`src/rtl/muldiv_pkg.sv`:
```
// Shared definitions for the RV32M multiply/divide sequencer: width,
// operation codes, FSM encoding and operand-signedness helpers.
package muldiv_pkg;

  localparam int XLEN  = 32;
  localparam int CNT_W = $clog2(XLEN);

  // funct7 value that routes an R-type instruction to this block.
  localparam logic [6:0] FUNCT7_MULDIV = 7'b0000001;

  localparam logic [2:0] F3_MUL    = 3'b000;
  localparam logic [2:0] F3_MULH   = 3'b001;
  localparam logic [2:0] F3_MULHSU = 3'b010;
  localparam logic [2:0] F3_MULHU  = 3'b011;
  localparam logic [2:0] F3_DIV    = 3'b100;
  localparam logic [2:0] F3_DIVU   = 3'b101;
  localparam logic [2:0] F3_REM    = 3'b110;
  localparam logic [2:0] F3_REMU   = 3'b111;

  localparam logic [2:0] ST_IDLE_ENC  = 3'd0;
  localparam logic [2:0] ST_PREP_ENC  = 3'd1;
  localparam logic [2:0] ST_ITER_ENC  = 3'd2;
  localparam logic [2:0] ST_FINAL_ENC = 3'd3;
  localparam logic [2:0] ST_DONE_ENC  = 3'd4;

  typedef enum logic [2:0] {
    S_IDLE  = ST_IDLE_ENC,
    S_PREP  = ST_PREP_ENC,
    S_ITER  = ST_ITER_ENC,
    S_FINAL = ST_FINAL_ENC,
    S_DONE  = ST_DONE_ENC
  } state_e;

  // rs1 is a signed operand for MULH, MULHSU, DIV and REM.
  function automatic logic rs1_is_signed(input logic [2:0] f3);
    return (f3 == F3_MULH) || (f3 == F3_MULHSU) || (f3 == F3_DIV) || (f3 == F3_REM);
  endfunction

  // rs2 is a signed operand for MULH, DIV and REM.
  function automatic logic rs2_is_signed(input logic [2:0] f3);
    return (f3 == F3_MULH) || (f3 == F3_DIV) || (f3 == F3_REM);
  endfunction

endpackage

```
`src/rtl/muldiv_step.sv`:
```
// One radix-2 step. The 2*XLEN accumulator holds {high, low}:
// multiply keeps {partial product, remaining multiplier bits},
// divide keeps {partial remainder, dividend/quotient bits}.
module muldiv_step
  import muldiv_pkg::*;
(
  input  logic              is_div,
  input  logic [2*XLEN-1:0] acc,
  input  logic [XLEN-1:0]   opnd,
  output logic [2*XLEN-1:0] acc_next
);

  logic [XLEN:0]   mul_sum;
  logic [XLEN:0]   shifted;
  logic [XLEN-1:0] diff;
  logic            fits;

  // Shift-add for multiply, restoring trial subtract for divide.
  always_comb begin
    // NOTE: every always_comb output gets a value before any branch, so no latch can be inferred.
    acc_next = acc;
    mul_sum  = {1'b0, acc[2*XLEN-1:XLEN]} + (acc[0] ? {1'b0, opnd} : '0);
    shifted  = {acc[2*XLEN-1:XLEN], acc[XLEN-1]};
    fits     = shifted >= {1'b0, opnd};
    // When the divisor fits, the true difference is below 2^XLEN, so XLEN bits suffice.
    diff     = shifted[XLEN-1:0] - opnd;
    if (!is_div) begin
      acc_next = {mul_sum, acc[XLEN-1:1]};
    end else if (fits) begin
      acc_next = {diff, acc[XLEN-2:0], 1'b1};
    end else begin
      acc_next = {shifted[XLEN-1:0], acc[XLEN-2:0], 1'b0};
    end
  end

endmodule

```
`src/rtl/muldiv_sequencer.sv`:
```
// Iterative RV32M multiply/divide sequencer: IDLE -> PREP -> ITER(XLEN)
// -> FINAL -> DONE, with a PREP->FINAL shortcut for divide-by-zero and
// signed overflow. Holds the pipeline through stall_o while working.
module muldiv_sequencer
  import muldiv_pkg::*;
(
  input  logic            clk,
  input  logic            reset,
  input  logic            start_i,
  input  logic [2:0]      funct3_i,
  input  logic [XLEN-1:0] rs1_data_i,
  input  logic [XLEN-1:0] rs2_data_i,
  input  logic            flush_i,
  output logic            busy_o,
  output logic            stall_o,
  output logic            done_o,
  output logic [XLEN-1:0] result_o
);

  localparam logic [XLEN-1:0] INT_MIN = {1'b1, {(XLEN-1){1'b0}}};

  state_e            state, state_nxt;
  logic [2:0]        op_q;
  logic [XLEN-1:0]   rs1_q;
  logic [XLEN-1:0]   opnd_q;     // rs2 at accept; multiplicand/divisor magnitude after PREP
  logic [2*XLEN-1:0] acc_q;
  logic [2*XLEN-1:0] acc_step;
  logic [CNT_W-1:0]  cnt_q;
  logic              neg_lo_q;   // negate product / quotient
  logic              neg_rem_q;  // negate remainder (dividend was negative)
  logic [XLEN-1:0]   result_q;

  logic              is_div, sign_a, sign_b, div_zero, div_ovf;
  logic [XLEN-1:0]   abs_a, abs_b;
  logic [2*XLEN-1:0] prod;
  logic [XLEN-1:0]   quo, rem, final_res;

  assign is_div   = op_q[2];
  assign sign_a   = rs1_is_signed(op_q) & rs1_q[XLEN-1];
  assign sign_b   = rs2_is_signed(op_q) & opnd_q[XLEN-1];
  // Negating INT_MIN wraps to itself, which is the correct unsigned magnitude.
  assign abs_a    = sign_a ? -rs1_q : rs1_q;
  assign abs_b    = sign_b ? -opnd_q : opnd_q;
  assign div_zero = is_div & (opnd_q == '0);
  assign div_ovf  = is_div & ~op_q[0] & (rs1_q == INT_MIN) & (opnd_q == '1);

  assign prod = neg_lo_q  ? -acc_q : acc_q;
  assign quo  = neg_lo_q  ? -acc_q[XLEN-1:0] : acc_q[XLEN-1:0];
  assign rem  = neg_rem_q ? -acc_q[2*XLEN-1:XLEN] : acc_q[2*XLEN-1:XLEN];

  muldiv_step u_step (
    .is_div   (is_div),
    .acc      (acc_q),
    .opnd     (opnd_q),
    .acc_next (acc_step)
  );

  // Select the architectural result for the latched operation.
  always_comb begin
    final_res = '0;
    case (op_q)
      F3_MUL:                       final_res = prod[XLEN-1:0];
      F3_MULH, F3_MULHSU, F3_MULHU: final_res = prod[2*XLEN-1:XLEN];
      F3_DIV, F3_DIVU:              final_res = quo;
      default:                      final_res = rem;
    endcase
  end

  // State register.
  always_ff @(posedge clk or negedge reset) begin
    // NOTE: sequential state uses non-blocking assignments so every register samples pre-edge values.
    if (!reset) state <= S_IDLE;
    else        state <= state_nxt;
  end

  // Next-state logic; flush overrides everything, including a start in IDLE.
  always_comb begin
    state_nxt = state;
    if (flush_i) begin
      state_nxt = S_IDLE;
    end else begin
      case (state)
        S_IDLE:  if (start_i) state_nxt = S_PREP;
        S_PREP:  state_nxt = (div_zero || div_ovf) ? S_FINAL : S_ITER;
        S_ITER:  if (cnt_q == CNT_W'(XLEN-1)) state_nxt = S_FINAL;
        S_FINAL: state_nxt = S_DONE;
        S_DONE:  state_nxt = S_IDLE;
        default: state_nxt = S_IDLE;
      endcase
    end
  end

  // Datapath: operand capture, preparation, iteration and result register.
  always_ff @(posedge clk or negedge reset) begin
    // NOTE: datapath registers are plain flops, not memory, so they are all cleared by reset.
    if (!reset) begin
      op_q      <= '0;
      rs1_q     <= '0;
      opnd_q    <= '0;
      acc_q     <= '0;
      cnt_q     <= '0;
      neg_lo_q  <= 1'b0;
      neg_rem_q <= 1'b0;
      result_q  <= '0;
    end else if (!flush_i) begin
      case (state)
        S_IDLE: begin
          if (start_i) begin
            op_q   <= funct3_i;
            rs1_q  <= rs1_data_i;
            opnd_q <= rs2_data_i;
          end
        end
        S_PREP: begin
          cnt_q <= '0;
          if (div_zero) begin
            acc_q     <= {rs1_q, {XLEN{1'b1}}};
            neg_lo_q  <= 1'b0;
            neg_rem_q <= 1'b0;
          end else if (div_ovf) begin
            acc_q     <= {{XLEN{1'b0}}, INT_MIN};
            neg_lo_q  <= 1'b0;
            neg_rem_q <= 1'b0;
          end else begin
            neg_lo_q  <= sign_a ^ sign_b;
            neg_rem_q <= sign_a;
            if (is_div) begin
              acc_q  <= {{XLEN{1'b0}}, abs_a};
              opnd_q <= abs_b;
            end else begin
              acc_q  <= {{XLEN{1'b0}}, abs_b};
              opnd_q <= abs_a;
            end
          end
        end
        S_ITER: begin
          acc_q <= acc_step;
          cnt_q <= cnt_q + CNT_W'(1);
        end
        S_FINAL: result_q <= final_res;
        default: ;
      endcase
    end
  end

  assign busy_o   = (state == S_PREP) || (state == S_ITER) || (state == S_FINAL);
  assign done_o   = (state == S_DONE);
  assign stall_o  = ((state == S_IDLE) && start_i) || busy_o;
  assign result_o = result_q;

endmodule

```
`config.mk`:
```
export PLATFORM = ihp-sg13g2
export DESIGN_NAME = muldiv_sequencer
export DESIGN_NICKNAME = d
export VERILOG_FILES = /design/src/rtl/muldiv_pkg.sv /design/src/rtl/muldiv_step.sv /design/src/rtl/muldiv_sequencer.sv
export SDC_FILE = /design/constraint.sdc
export NUM_CORES = 1
export LEC_CHECK = 0
export BUFFER_PORTS_ARGS = -buffer_cell sg13g2_buf_2
export CAP_MARGIN = 20
export CORE_MARGIN = 25
export CORE_UTILIZATION = 30
export CTS_CLUSTER_DIAMETER = 100
export DETAILED_ROUTE_END_ITERATION = 12
export SETUP_SLACK_MARGIN = 0.3
export SLEW_MARGIN = 5
export SYNTH_ARGS = -nofsm -noshare
export SYNTH_HDL_FRONTEND = slang
export SYNTH_SLANG_ARGS = --single-unit
export TNS_END_PERCENT = 5
```
`constraint.sdc`:
```
create_clock -name clk -period 4.1 [get_ports clk]
set_clock_uncertainty 0.2 [all_clocks]
set_input_delay 0.615 -clock clk [delete_from_list [all_inputs] [get_ports clk]]
set_output_delay 0.615 -clock clk [all_outputs]
set_load 0.01 [all_outputs]
```
### Yosys cells after proc, flatten, opt, wreduce, memory -nomap -nowiden

Index checks and enable logic that the tools add are counted.

| word-level totals | value |
|---|---|
| register bits after elaboration | 173 |
| input bits | 71 |

| operators by class | value |
|---|---|
| bitwise operators | 9 |
| $add $sub $neg | 8 |
| reductions and logical operators | 23 |
| multiplexer cells | 28 |
| order comparisons | 1 |
| eq/ne operators | 18 |

Operator list:

| kind | number |
|---|---|
| two-way mux 32 bit | 11 |
| two-way mux 64 bit | 4 |
| negator 32 bit | 4 |
| case mux 64 bit (2 select lines) | 1 |
| case mux 32 bit (3 select lines) | 1 |
| == test 32 bit, second input constant | 2 |
| negator 64 bit | 1 |
| case mux 32 bit (2 select lines) | 1 |
| adder 32 x 33 -> 33 bit | 1 |
| >= comparator 33 x 32 -> 1 bit | 1 |
| logical NOT 32 bit | 1 |
| subtractor 32 bit | 1 |
| == test 3 x 2 -> 1 bit, second input constant | 4 |
| == test 3 bit, second input constant | 4 |
| case mux 3 bit (4 select lines) | 1 |
| case mux 5 bit (2 select lines) | 1 |
| logical OR 1 bit | 9 |
| two-way mux 3 bit | 3 |
| AND reduction 2 bit | 4 |
| AND 1 bit | 6 |
| == test 3 x 1 -> 1 bit, second input constant | 2 |
| logical NOT 3 bit | 2 |
| inequality test 2 bit, second input constant | 3 |
| inequality test 3 bit, second input constant | 2 |
| 11 further kinds | 17 |

### Depth between registers and ports, before layout

Gate-level depths: netlist of run 1.

| depth | value |
|---|---|
| depth after elaboration | 10 |
| mapped depth | 23 |
| mapped depth without buffers | 15 |

### By module

Synthesis of run 1 repeated with hierarchy kept, for this count alone.

| second synthesis, totals | value |
|---|---|
| cells, all modules | 2628 |
| area total of the unflattened synthesis | 33705.5 um^2 |

By module, submodules not included:

| module | area an instance (um^2) | cells each | sequential area each (um^2) | times used |
|---|---|---|---|---|
| muldiv_sequencer | 24376.8 | 1707 | 8475.1 | 1 |
| muldiv_step | 9328.8 | 921 | 0.0 | 1 |

### Worst setup path after synthesis of run 1

Ideal clock, no wire load.

| timing | value |
|---|---|
| kind | register to register |
| start point | register acc_q[0] |
| end point | register result_q[11] (netlist: result_o[11]) |
| period minus slack after synthesis | 2.857 ns |
| data required time | 3.778 ns |
| cell stages (with the launch flop) | 20 |
| slack | 1.243 ns |
| arrival time | 2.535 ns |
| setup time | 0.122 ns |
| path through | dfrbpq_1 -> buf_4 -> or4_1 -> buf_4 -> nor4_2 -> nand4_1 -> nor4_2 -> nand4_1 -> or4_1 -> buf_4 -> or4_1 -> buf_4 -> nor4_2 -> nor2b_2 -> buf_8 -> nand2_2 -> o21ai_1 -> xor2_1 -> o21ai_1 -> mux2_1 |

| between the ends | value |
|---|---|
| word-level cells in the longest chain between the ends | 3 |
| elaborated cells between the ends (all ways) | 5 |

RTL lines:

| element | RTL line | text |
|---|---|---|
| start, declared | muldiv_sequencer.sv:26 | `logic [2*XLEN-1:0] acc_q;` |
| start signal, assigned | muldiv_sequencer.sv:117 | `acc_q <= {rs1_q, {XLEN{1'b1}}};` |
| start signal, assigned | muldiv_sequencer.sv:121 | `acc_q <= {{XLEN{1'b0}}, INT_MIN};` |
| start signal, assigned | muldiv_sequencer.sv:128 | `acc_q <= {{XLEN{1'b0}}, abs_a};` |
| negator 64 bit / negator 32 bit (equally long branches) | muldiv_sequencer.sv:47, muldiv_sequencer.sv:48 |  |
| two-way mux 64 bit / two-way mux 32 bit (equally long branches) | muldiv_sequencer.sv:47, muldiv_sequencer.sv:48 |  |
| case mux 32 bit (3 select lines) (*) | muldiv_sequencer.sv:61 | `case (op_q)` |
| end signal, assigned | muldiv_sequencer.sv:140 | `S_FINAL: result_q <= final_res;` |
| end, declared | muldiv_sequencer.sv:31 | `logic [XLEN-1:0] result_q;` |

Every way passes the cells marked *; elsewhere a longest branch is shown, timed or not.
A chain may end at the register's enable or synchronous reset.

### Worst setup path in the final report of run 1

| timing | value |
|---|---|
| start point | register acc_q[2] |
| end point | register result_q[1] (netlist: result_o[1]) |

| between the ends | value |
|---|---|
| word-level cells in the longest chain between the ends | 3 |

RTL lines:

| element | RTL line | text |
|---|---|---|
| negator 64 bit | muldiv_sequencer.sv:47 | `assign prod = neg_lo_q ? -acc_q : acc_q;` |
| two-way mux 64 bit | muldiv_sequencer.sv:47 |  |
| case mux 32 bit (3 select lines) | muldiv_sequencer.sv:61 |  |

Every way passes these cells.

==> results of run 1 <==
[logic make-up after synthesis]
family | count (synthesis)
flops | 173
mux | 90
simple gates | 857
compound gates | 682
xor+xnor | 254
buf+inv | 432
[per-stage QoR]
stage	instance area, um^2	hold slack [ns]	power [mW]	utilization	worst slack, ns
after floorplan	31200	0.0600	7.52	-	1.24
after global placement	31400	0.0727	8.95	0.307	0.475
after detailed placement	31400	0.0785	8.96	0.307	0.519
after CTS	33700	0.0848	11.4	0.330	0.514
after global routing	33700	0.0889	12.2	0.330	0.251
final	33700	0.0809	11.5	0.330	0.544
[cells in the mapped netlist, types with 62 or more instances]
library cell | n | share of area
xnor2_1 | 215 | 0.10
a22oi_1 | 88 | 0.031
a221oi_1 | 66 | 0.031
mux2_1 | 90 | 0.052
a21oi_1 | 215 | 0.063
inv_1 | 96 | 0.017
nand3_1 | 72 | 0.021
o21ai_1 | 276 | 0.080
nand2_1 | 242 | 0.056
nor3_1 | 62 | 0.018
nor2_1 | 261 | 0.061
buf_1 | 275 | 0.064
dfrbpq_1 | 173 | 0.27
[final cells by class]
| type | count | area [um^2] |
|---|---|---|
| fill | 6791 | 68500 |
| clock buffer | 49 | 2220 |
| inverter | 96 | 523 |
| clock inverter | 13 | 70.8 |
| multi-input combinational | 1883 | 19400 |
| timing repair buffer | 377 | 2950 |
| sequential | 173 | 8480 |
[how the worst max path moves through the flow]
stage,cells past startpoint,start,endpoint
final,14,acc_q[2]$_DFFE_PN0P_,result_o[1]$_DFFE_PN0P_
after global placement,14,acc_q[1]$_DFFE_PN0P_,result_o[1]$_DFFE_PN0P_
after detailed placement,14,acc_q[1]$_DFFE_PN0P_,result_o[1]$_DFFE_PN0P_
after global routing,14,acc_q[2]$_DFFE_PN0P_,result_o[1]$_DFFE_PN0P_
after CTS,14,acc_q[1]$_DFFE_PN0P_,result_o[1]$_DFFE_PN0P_
after floorplan,19,acc_q[0]$_DFFE_PN0P_,result_o[11]$_DFFE_PN0P_
[sequential cells by signal, indices dropped and copies added (netlist names)]
| register | cells |
|---|---|
| acc_q | 64 |
| cnt_q | 5 |
| neg_lo_q | 1 |
| neg_rem_q | 1 |
| op_q | 3 |
| opnd_q | 32 |
| result_o | 32 |
| rs1_q | 32 |
| state | 3 |
[power breakdown]
part | total [mW] | switching [mW] | internal, mW
registers | 3.84 | 0.688 | 3.15
logic | 5.24 | 3.21 | 2.03
clock network | 2.45 | 0.708 | 1.74
total | 11.5 | 4.61 | 6.92
[per-layer routing]
metal | GRT usage | up-vias | part of all wire
Metal1 | - | 8753 | -
Metal2 | 0.172 | 8346 | 0.42
Metal3 | 0.151 | 718 | 0.52
Metal4 | 0.00201 | 27 | 0.056
Metal5 | 0.0000493 | - | 0.0026
[worst max-delay path: stages (launching register included)]
cell      delay, ns
dfrbpq_1       0.24
or4_1          0.27
nor4_2         0.21
nand4_1        0.27
nor4_2         0.23
nand4_1        0.24
or4_1          0.30
or4_1          0.26
nor4_2         0.16
nand2b_1       0.21
buf_1          0.21
o21ai_1        0.22
xnor2_1        0.20
o21ai_1        0.10
mux2_1         0.12
[timing repair]
action	CTS	global route
setup buffers	0	1
endpoints found under the setup margin	0	5
hold endpoints to repair	0	0
resized for setup	0	1
==> impl_metrics.toml, run 1 <==
[logic_synthesis]
yosys_warnings = 1
synth-compound-area-share = 0.219
synth_seq_area_share = 0.272
synth_cells = 2488
ys_types = 36
syn_nets = 2559
yosys_register_bits = 173
yosys.area_share.simple = 0.233
syn_area_um2 = 31200
synth_xor_area_frac = 0.118
synth_area_per_cell_um2 = 12.5
ys.flop_type = "dfrbpq_1"
synth.mux.area_fraction = 0.0524
synth_comb_area_leader = "simple AND/OR/NAND/NOR gates"

[power_and_ir_drop]
pwr_density_cell_nw_per_um2 = 343
peakVddDrop_mv = 9.97
p_leak_nw = 4440

[detailed_routing]
vias = 17800
wl_per_cell_um = 33.8
drt_first_pass_iters = 5
detail-route-antenna-nets = 0
drt-vias-per-instance = 6.89
drc = 0
metal4_length_um = 4870
wl_metal2_um = 37200
drt_iter0_drc = 1252
routed_wl_um = 87700
wl_metal3_um = 45400

[clock_network]
cts_hold_buf = 0
cts_root_buf = "buf_16"
clk_pin_slew_worst_paths_ns = 0.02
clk_path_buf_depth = 3
clock-sinks = 173
cts_tree = "built"
insertion_delay_ns = 0.30
numCtsBuffers = 49
h-tree-depth = 5

[placed_design]
dp_hpwl_um = 71900
dp_cells = 2528
routabilityCongestion = 0.510
portBuffers = 105

[final_layout]
syn_to_final_growth_pct = 7.97
layout_common_cells = "o21ai_1 (276), buf_1 (263), nor2_1 (261)"
final_common_cell = "o21ai_1"
n_antenna_cell = 0
nets = 2651
drive_gt1_frac = 0.0710
stdcell_count = 2591

[worst_setup_path]
r2r-start = "acc_q[2]$_DFFE_PN0P_"
r2r_slack_ns = 0.54
cp_max_fo = 8
critPathLaunchType = "flip-flop"
setup.worst_path.end_class = "flip-flop"
reg2reg_to = "result_o[1]$_DFFE_PN0P_"
rr_worst_depth = 14
crit_arrival_ns = 3.53
required_ns = 4.08
worstSetupPathType = "reg -> reg"

[global_routing]
grt_pass1_vias = 17600
grt_use_total = 0.0809
grt_pass1_wl_um = 128000
grt_overflow_total = 0
antenna_found_initial = 0
grt_start_max_net_pins = 17

[floorplanning]
rows = 84
coreArea_um2 = 102000
initial_core_util = 0.305
die_w_um = 372
die_y_um = 372
taps = 0
ios = 106
die_area_um2 = 139000

[min_path]
min_path_type = "reg -> reg"
hold_end = "cnt_q[4]$_DFFE_PN0P_"
hold_start = "cnt_q[4]$_DFFE_PN0P_"
whs_path_depth = 2

[run_status]
status = "finished with violations"
violations = "fanout limit"

[timing]
drv_fanout = 1
setup_tns_ns = 0
fin_crit_sh = 0.867
finalHoldViolations = 0
layout_min_cycle_time_ns = 3.56
worst_slew_pin_slew_ns = 0.757
slew_viol_final = 0
setup-violations-final = 0
rsz0062_at_grt = "yes"
max_slew_margin = 0.698
max_freq_mhz = 281

[job]
maxCapViolations = 0
Power figures use the tool's default switching activity.
==> run 2, diff against run 1 <==
--- a/config.mk
+++ b/config.mk
@@ -15,5 +15,6 @@
 export SLEW_MARGIN = 5
 export SYNTH_ARGS = -nofsm -noshare
 export SYNTH_HDL_FRONTEND = slang
+export SYNTH_HIERARCHICAL = 1
 export SYNTH_SLANG_ARGS = --single-unit
 export TNS_END_PERCENT = 5
==> run 2 against run 1 <==
Compared with the run above: the flow still finishes with violations (fanout limit); critical path depth is 7 higher; total power is 1.4% lower; non-clock buffer count is 18 higher; global-route usage is 0.081 points lower; count of clock-buffer cells in the layout stayed put; synthesized area is 8.1% higher; worst setup slack better by 0.038 ns; largest power group unchanged.
==> impl_metrics.toml, run 2 <==
[timing]
layout_min_cycle_time_ns = 3.52
max_freq_mhz = 284
setup_tns_ns = 0
max_slew_margin = 0.683
setup-violations-final = 0
worst_slew_pin_slew_ns = 0.795
fin_crit_sh = 0.858
slew_viol_final = 0
finalHoldViolations = 0
drv_fanout = 1
rsz0062_at_grt = "yes"

[power_and_ir_drop]
p_leak_nw = 4910
peakVddDrop_mv = 10.9
pwr_density_cell_nw_per_um2 = 322
total_power_mw = 11.4

[clock_network]
numCtsBuffers = 49
clk_pin_slew_worst_paths_ns = 0.03
h-tree-depth = 5
cts_root_buf = "buf_16"
clk_path_buf_depth = 3
clock-sinks = 173
insertion_delay_ns = 0.30
cts_tree = "built"

[worst_setup_path]
cp_max_fo = 8
r2r_slack_ns = 0.58
critPathLaunchType = "flip-flop"
crit_arrival_ns = 3.50
reg2reg_to = "acc_q[54]$_DFFE_PN0P_"
r2r-start = "acc_q[31]$_DFFE_PN0P_"
worstSetupPathType = "reg -> reg"
setup.worst_path.end_class = "flip-flop"
rr_worst_depth = 21
required_ns = 4.08

[detailed_routing]
drt_first_pass_iters = 5
drt-vias-per-instance = 7.18
drc = 0
wl_metal3_um = 44200
vias = 19600
metal4_length_um = 6860
wl_metal2_um = 42600
detail-route-antenna-nets = 0
wl_per_cell_um = 34.4
drt_iter0_drc = 1569
routed_wl_um = 93800

[floorplanning]
taps = 0
die_area_um2 = 148000
die_w_um = 385
die_y_um = 385
rows = 88
coreArea_um2 = 111000
initial_core_util = 0.303
ios = 106

[logic_synthesis]
syn_nets = 2699
yosys_register_bits = 173
syn_area_um2 = 33700
synth_seq_area_share = 0.251
yosysMostFrequentCell = "nand2_1"
yosys_warnings = 4
netlist_top_cells_area = "dfrbpq_1 (25%), xnor2_1 (8.1%), o21ai_1 (7.2%)"
ys_types = 38
synth_cells = 2628
synth_top_area_cell = "dfrbpq_1"
synth_area_per_cell_um2 = 12.8
netlist.area_leader.share = 0.251
ys_top_cells_by_count = "nand2_1 (269), o21ai_1 (266), a21oi_1 (203), nor2_1 (202), xnor2_1 (188)"
ys.flop_type = "dfrbpq_1"

[global_routing]
grt_start_max_net_pins = 17
grt_pass1_wl_um = 138000
antenna_found_initial = 0
grt_overflow_total = 0
grt_pass1_vias = 18900
grt_use_total = 0.0801

[run_status]
violations = "fanout limit"
status = "finished with violations"

[min_path]
hold_end = "result_o[20]$_DFFE_PN0P_"
whs_path_depth = 2
min_path_type = "reg -> reg"
hold_start = "result_o[20]$_DFFE_PN0P_"

[placed_design]
routabilityCongestion = 0.534
dp_hpwl_um = 76700
portBuffers = 105

[final_layout]
top_register = "acc_q"
drive_gt1_frac = 0.0788
fill_cells = 7485
layout_common_cells = "buf_1 (283), nand2_1 (268), o21ai_1 (266)"
nets = 2789
n_antenna_cell = 0
largest_reg_flops = 64
final_common_cell = "buf_1"
syn_to_final_growth_pct = 4.64

[job]
maxCapViolations = 0
==> run 2: cell count changes in the layout (fill, tap and decap cells not counted), moves of 12 or more <==
cell | before | now
a21oi_1 | 215 | 203
nor2b_1 | 13 | 33
and3_1 | 9 | 24
nor4_1 | 17 | 30
xor2_1 | 39 | 54
xnor2_1 | 215 | 188
a22oi_1 | 88 | 111
inv_1 | 109 | 128
or3_1 | 8 | 23
buf_1 | 263 | 283
or4_1 | 9 | 25
nor2_1 | 261 | 202
nand2_1 | 242 | 268
==> run 2: power breakdown <==
group          total [mW]  switching, mW  internal, mW
Clock                2.46          0.715          1.74
Combinational        5.31           3.30          2.01
Sequential           3.61          0.562          3.04
Total                11.4           4.57          6.79
==> run 2: critical path, cell delays in order (launching register included) <==
cell and delay [ns]:
dfrbpq_2 0.25, nand2b_1 0.13, a21oi_1 0.12, o21ai_1 0.18
nand3_1 0.15, a21oi_2 0.16, o21ai_1 0.18, o21ai_1 0.22
a21oi_2 0.13, o21ai_1 0.18, a22oi_1 0.17, nor4_1 0.20
nor4_2 0.11, a21oi_2 0.18, buf_1 0.19, buf_2 0.19
nand2_1 0.09, xnor2_1 0.10, nor2_1 0.08, a21oi_1 0.05
a22oi_1 0.09, nand2_1 0.06
==> run 2: cell families (layout without fill, tap and decap cells) <==
| family | Yosys count | count (layout) | share of synthesized area |
|---|---|---|---|
| AO/OA/AOI/OAI | 695 | 695 | 0.210 |
| multiplexers | 92 | 92 | 0.0495 |
| flip-flops | 173 | 173 | 0.251 |
| XOR/XNOR | 242 | 242 | 0.104 |
| AND/OR/NAND/NOR | 944 | 944 | 0.251 |
| buffers and inverters | 482 | 583 | 0.134 |
==> run 2: layer usage <==
| metal | up-vias | part of all wire | track usage |
|---|---|---|---|
| Metal1 | 9314 | - | - |
| Metal2 | 9292 | 0.45 | 0.185 |
| Metal3 | 977 | 0.47 | 0.136 |
| Metal4 | 22 | 0.073 | 0.00430 |
| Metal5 | - | 0.0013 | 0 |
==> run 2: worst max-delay path by stage <==
stage | from | end | cells past startpoint
2_1_floorplan | acc_q[40]$_DFFE_PN0P_ | acc_q[61]$_DFFE_PN0P_ | 21
3_3_place_gp | opnd_q[2]$_DFFE_PN0P_ | acc_q[61]$_DFFE_PN0P_ | 20
3_5_place_dp | acc_q[0]$_DFFE_PN0P_ | acc_q[63]$_DFFE_PN0P_ | 22
4_1_cts | acc_q[0]$_DFFE_PN0P_ | acc_q[63]$_DFFE_PN0P_ | 22
5_1_grt | acc_q[0]$_DFFE_PN0P_ | acc_q[63]$_DFFE_PN0P_ | 21
6_report | acc_q[31]$_DFFE_PN0P_ | acc_q[54]$_DFFE_PN0P_ | 21
==> run 2: what timing repair did <==
action,in CTS,in global routing
setup buffers,0,4
setup endpoints to repair,0,16
gates resized for setup,0,3
hold endpoints to repair,0,0
hold buffers,0,0
==> run 2: area by class of cell <==
type	count	area, um^2	share of cell area
clock buffers	49	2220	0.0630
clock inverters	13	70.8	0.00201
inverters	126	706	0.0200
multi-input cells	1973	20700	0.588
flip-flops and latches	173	8480	0.240
repair buffers	395	3070	0.0870
==> run 2: metrics by stage <==
stage,instance area (um^2),setup WS (ns),utilization,cells,hold WS [ns]
after floorplan,33700,1.29,-,2628,0.0762
after global placement,32900,0.537,0.296,2663,0.0921
after detailed placement,32900,0.464,0.296,2663,0.0910
after CTS,35200,0.447,0.317,2725,0.0977
after global routing,35300,0.285,0.317,2729,0.107
final,35300,0.582,0.317,2729,0.0949
==> run 3, diff against run 2 <==
--- a/config.mk
+++ b/config.mk
@@ -5,6 +5,7 @@
 export SDC_FILE = /design/constraint.sdc
 export NUM_CORES = 1
 export LEC_CHECK = 0
+export ABC_AREA = 1
 export BUFFER_PORTS_ARGS = -buffer_cell sg13g2_buf_2
 export CAP_MARGIN = 20
 export CORE_MARGIN = 25
@@ -12,6 +13,7 @@
 export CTS_CLUSTER_DIAMETER = 100
 export DETAILED_ROUTE_END_ITERATION = 12
 export SETUP_SLACK_MARGIN = 0.3
+export SKIP_LAST_GASP = 1
 export SLEW_MARGIN = 5
 export SYNTH_ARGS = -nofsm -noshare
 export SYNTH_HDL_FRONTEND = slang
==> run 3 against run 2 <==
Compared with the run above: the run still ends with fanout limit unresolved; fmax fell by 0.26%; critical path type unchanged; register-to-register slack about the same; combinational power increased by 17%; largest cell class unchanged; highest routed layer unchanged; sequential share of layout area rose by 2.1 points; cell area fell by 8.0%; total power grew 11%.
==> impl_metrics.toml, run 3 <==
[placed_design]
dp_hpwl_um = 69000
routabilityCongestion = 0.571
portBuffers = 105

[worst_setup_path]
slowest_delay_ns = 0.22
path_common_cell = "nand2_2"
cp_max_fo = 8
crit_family = "simple AND/OR/NAND/NOR gates"
critPathLaunchType = "flip-flop"
setup.worst_path.end_class = "flip-flop"
cpMaxStageDelayCell = "dfrbpq_2"
critPathBufInv = 2
r2r_slack_ns = 0.57
worstSetupPathType = "reg -> reg"
required_ns = 4.05
crit_arrival_ns = 3.48

[detailed_routing]
detail-route-antenna-nets = 0
routed_wl_um = 82600
drt_iter0_drc = 1372
drt-vias-per-instance = 6.55
vias = 18000
drt_first_pass_iters = 5
wl_per_cell_um = 30.1
drc = 0

[floorplanning]
die_w_um = 361
coreArea_um2 = 94900
taps = 0
die_area_um2 = 130000
ios = 106
initial_core_util = 0.306
rows = 81
die_y_um = 361

[clock_network]
clock-sinks = 173
cts_root_buf = "buf_16"
clk_pin_slew_worst_paths_ns = 0.02
numCtsBuffers = 49
cts_tree = "built"
clk_path_buf_depth = 3
h-tree-depth = 5
insertion_delay_ns = 0.29

[power_and_ir_drop]
pwr_density_cell_nw_per_um2 = 387
power.share.combinational = 0.495
p_int_mw = 7.19
p_sw_mw = 5.37
peakVddDrop_mv = 19.9
p_sw_frac = 0.427
clockPowerShare = 0.195
p_leak_nw = 4040
seqPwrFrac = 0.311

[timing]
worst_slew_pin_slew_ns = 0.493
rsz0062_at_grt = "yes"
setup_tns_ns = 0
finalHoldViolations = 0
max_freq_mhz = 284
layout_min_cycle_time_ns = 3.53
fin_crit_sh = 0.860
drv_fanout = 1
slew_viol_final = 0
fin_hold_ws_ns = 0.0823
max_slew_margin = 0.803
setup-violations-final = 0

[logic_synthesis]
yosys_warnings = 4
synth_area_per_cell_um2 = 11.6
yosys_register_bits = 173
synth_seq_area_share = 0.292
ys_top_cells_by_count = "nand2_1 (394), inv_1 (275), nor2_1 (274), a21oi_1 (263), o21ai_1 (220)"
syn_nets = 2579
ys.flop_type = "dfrbpq_1"
synth_cells = 2508
synth_top_area_cell = "dfrbpq_1"
netlist.area_leader.share = 0.292
syn_area_um2 = 29000
netlist_top_cells_area = "dfrbpq_1 (29%), nand2_1 (9.9%), a21oi_1 (8.2%)"
ys_types = 36
yosysMostFrequentCell = "nand2_1"

[final_layout]
largest_reg_flops = 64
n_antenna_cell = 0
top_register = "acc_q"
post-route-util = 0.342
layout_common_cells = "nand2_1 (394), inv_1 (288), nor2_1 (274)"
drive_gt1_frac = 0.0964
syn_to_final_growth_pct = 11.9
nets = 2809
final_common_cell = "nand2_1"

[global_routing]
grt_pass1_wl_um = 122000
grt_start_max_net_pins = 17
grt_pass1_vias = 17300
grt_use_total = 0.0805
antenna_found_initial = 0
grt_overflow_total = 0

[min_path]
min_path_type = "reg -> reg"

[run_status]
status = "finished with violations"
violations = "fanout limit"

[job]
maxCapViolations = 0
## run 3: per-stage QoR
| stage | cells | power, mW | setup slack, ns | cell area, um^2 |
|---|---|---|---|---|
| floorplan | 2508 | 8.19 | 1.11 | 29000 |
| global placement | 2687 | 9.91 | 0.521 | 30100 |
| detailed placement | 2687 | 9.94 | 0.456 | 30100 |
| CTS | 2749 | 12.4 | 0.439 | 32400 |
| global route | 2749 | 13.4 | 0.280 | 32500 |
| finish | 2749 | 12.6 | 0.573 | 32500 |
## run 3: worst paths after layout
kind,from,end,cells past startpoint
max,acc_q[31]$_DFFE_PN0P_,acc_q[32]$_DFFE_PN0P_,43
min,cnt_q[4]$_DFFE_PN0P_,cnt_q[4]$_DFFE_PN0P_,2
max reg2reg,acc_q[31]$_DFFE_PN0P_,acc_q[32]$_DFFE_PN0P_,43
min reg2reg,cnt_q[4]$_DFFE_PN0P_,cnt_q[4]$_DFFE_PN0P_,2
max in group asynchronous,reset,rs1_q[18]$_DFFE_PN0P_,5
min in group asynchronous,reset,result_o[15]$_DFFE_PN0P_,2
## run 3: cell type report
type,instances,area [um^2]
fillers,6424,62500
multi-input cells,1909,17500
flip-flops and latches,173,8480
repair buffers,324,2590
clock buffers,49,2220
inverters,281,1560
clock inverters,13,70.8
## run 3: worst min-delay path: stages, from the launching register on
cell,delay (ns)
dfrbpq_1,0.17
a21oi_1,0.04
a21oi_1,0.03
## run 3: what timing repair did
action	4_1_cts	5_1_grt
setup buffers	0	0
hold buffers	0	0
gates resized for setup	0	14
setup endpoints to repair	0	32
## run 3: routing by layer
metal,up-vias,global-route usage,wire [um],share of wire
Metal4,33,0.00607,6190,0.075
Metal1,8925,-,-,-
Metal2,8350,0.176,36100,0.44
Metal5,-,0.000233,266,0.0032
Metal3,688,0.143,40100,0.49
## run 3: kinds of logic (layout without fill, tap and decap cells)
group,after synthesis,in the layout,share of synthesized area
simple gates,1182,1182,0.343
compound gates,608,608,0.201
buf+inv,426,667,0.103
flops,173,173,0.292
xor+xnor,111,111,0.0555
mux,8,8,0.00500
## run 3: power by group through the flow
stage	Sequential, mW	Clock, mW	Combinational [mW]
detailed placement	3.91	0	6.02
global placement	3.91	0	6.01
finish	3.90	2.44	6.22
global route	3.99	2.52	6.89
floorplan	3.66	0	4.52
CTS	3.90	2.44	6.06
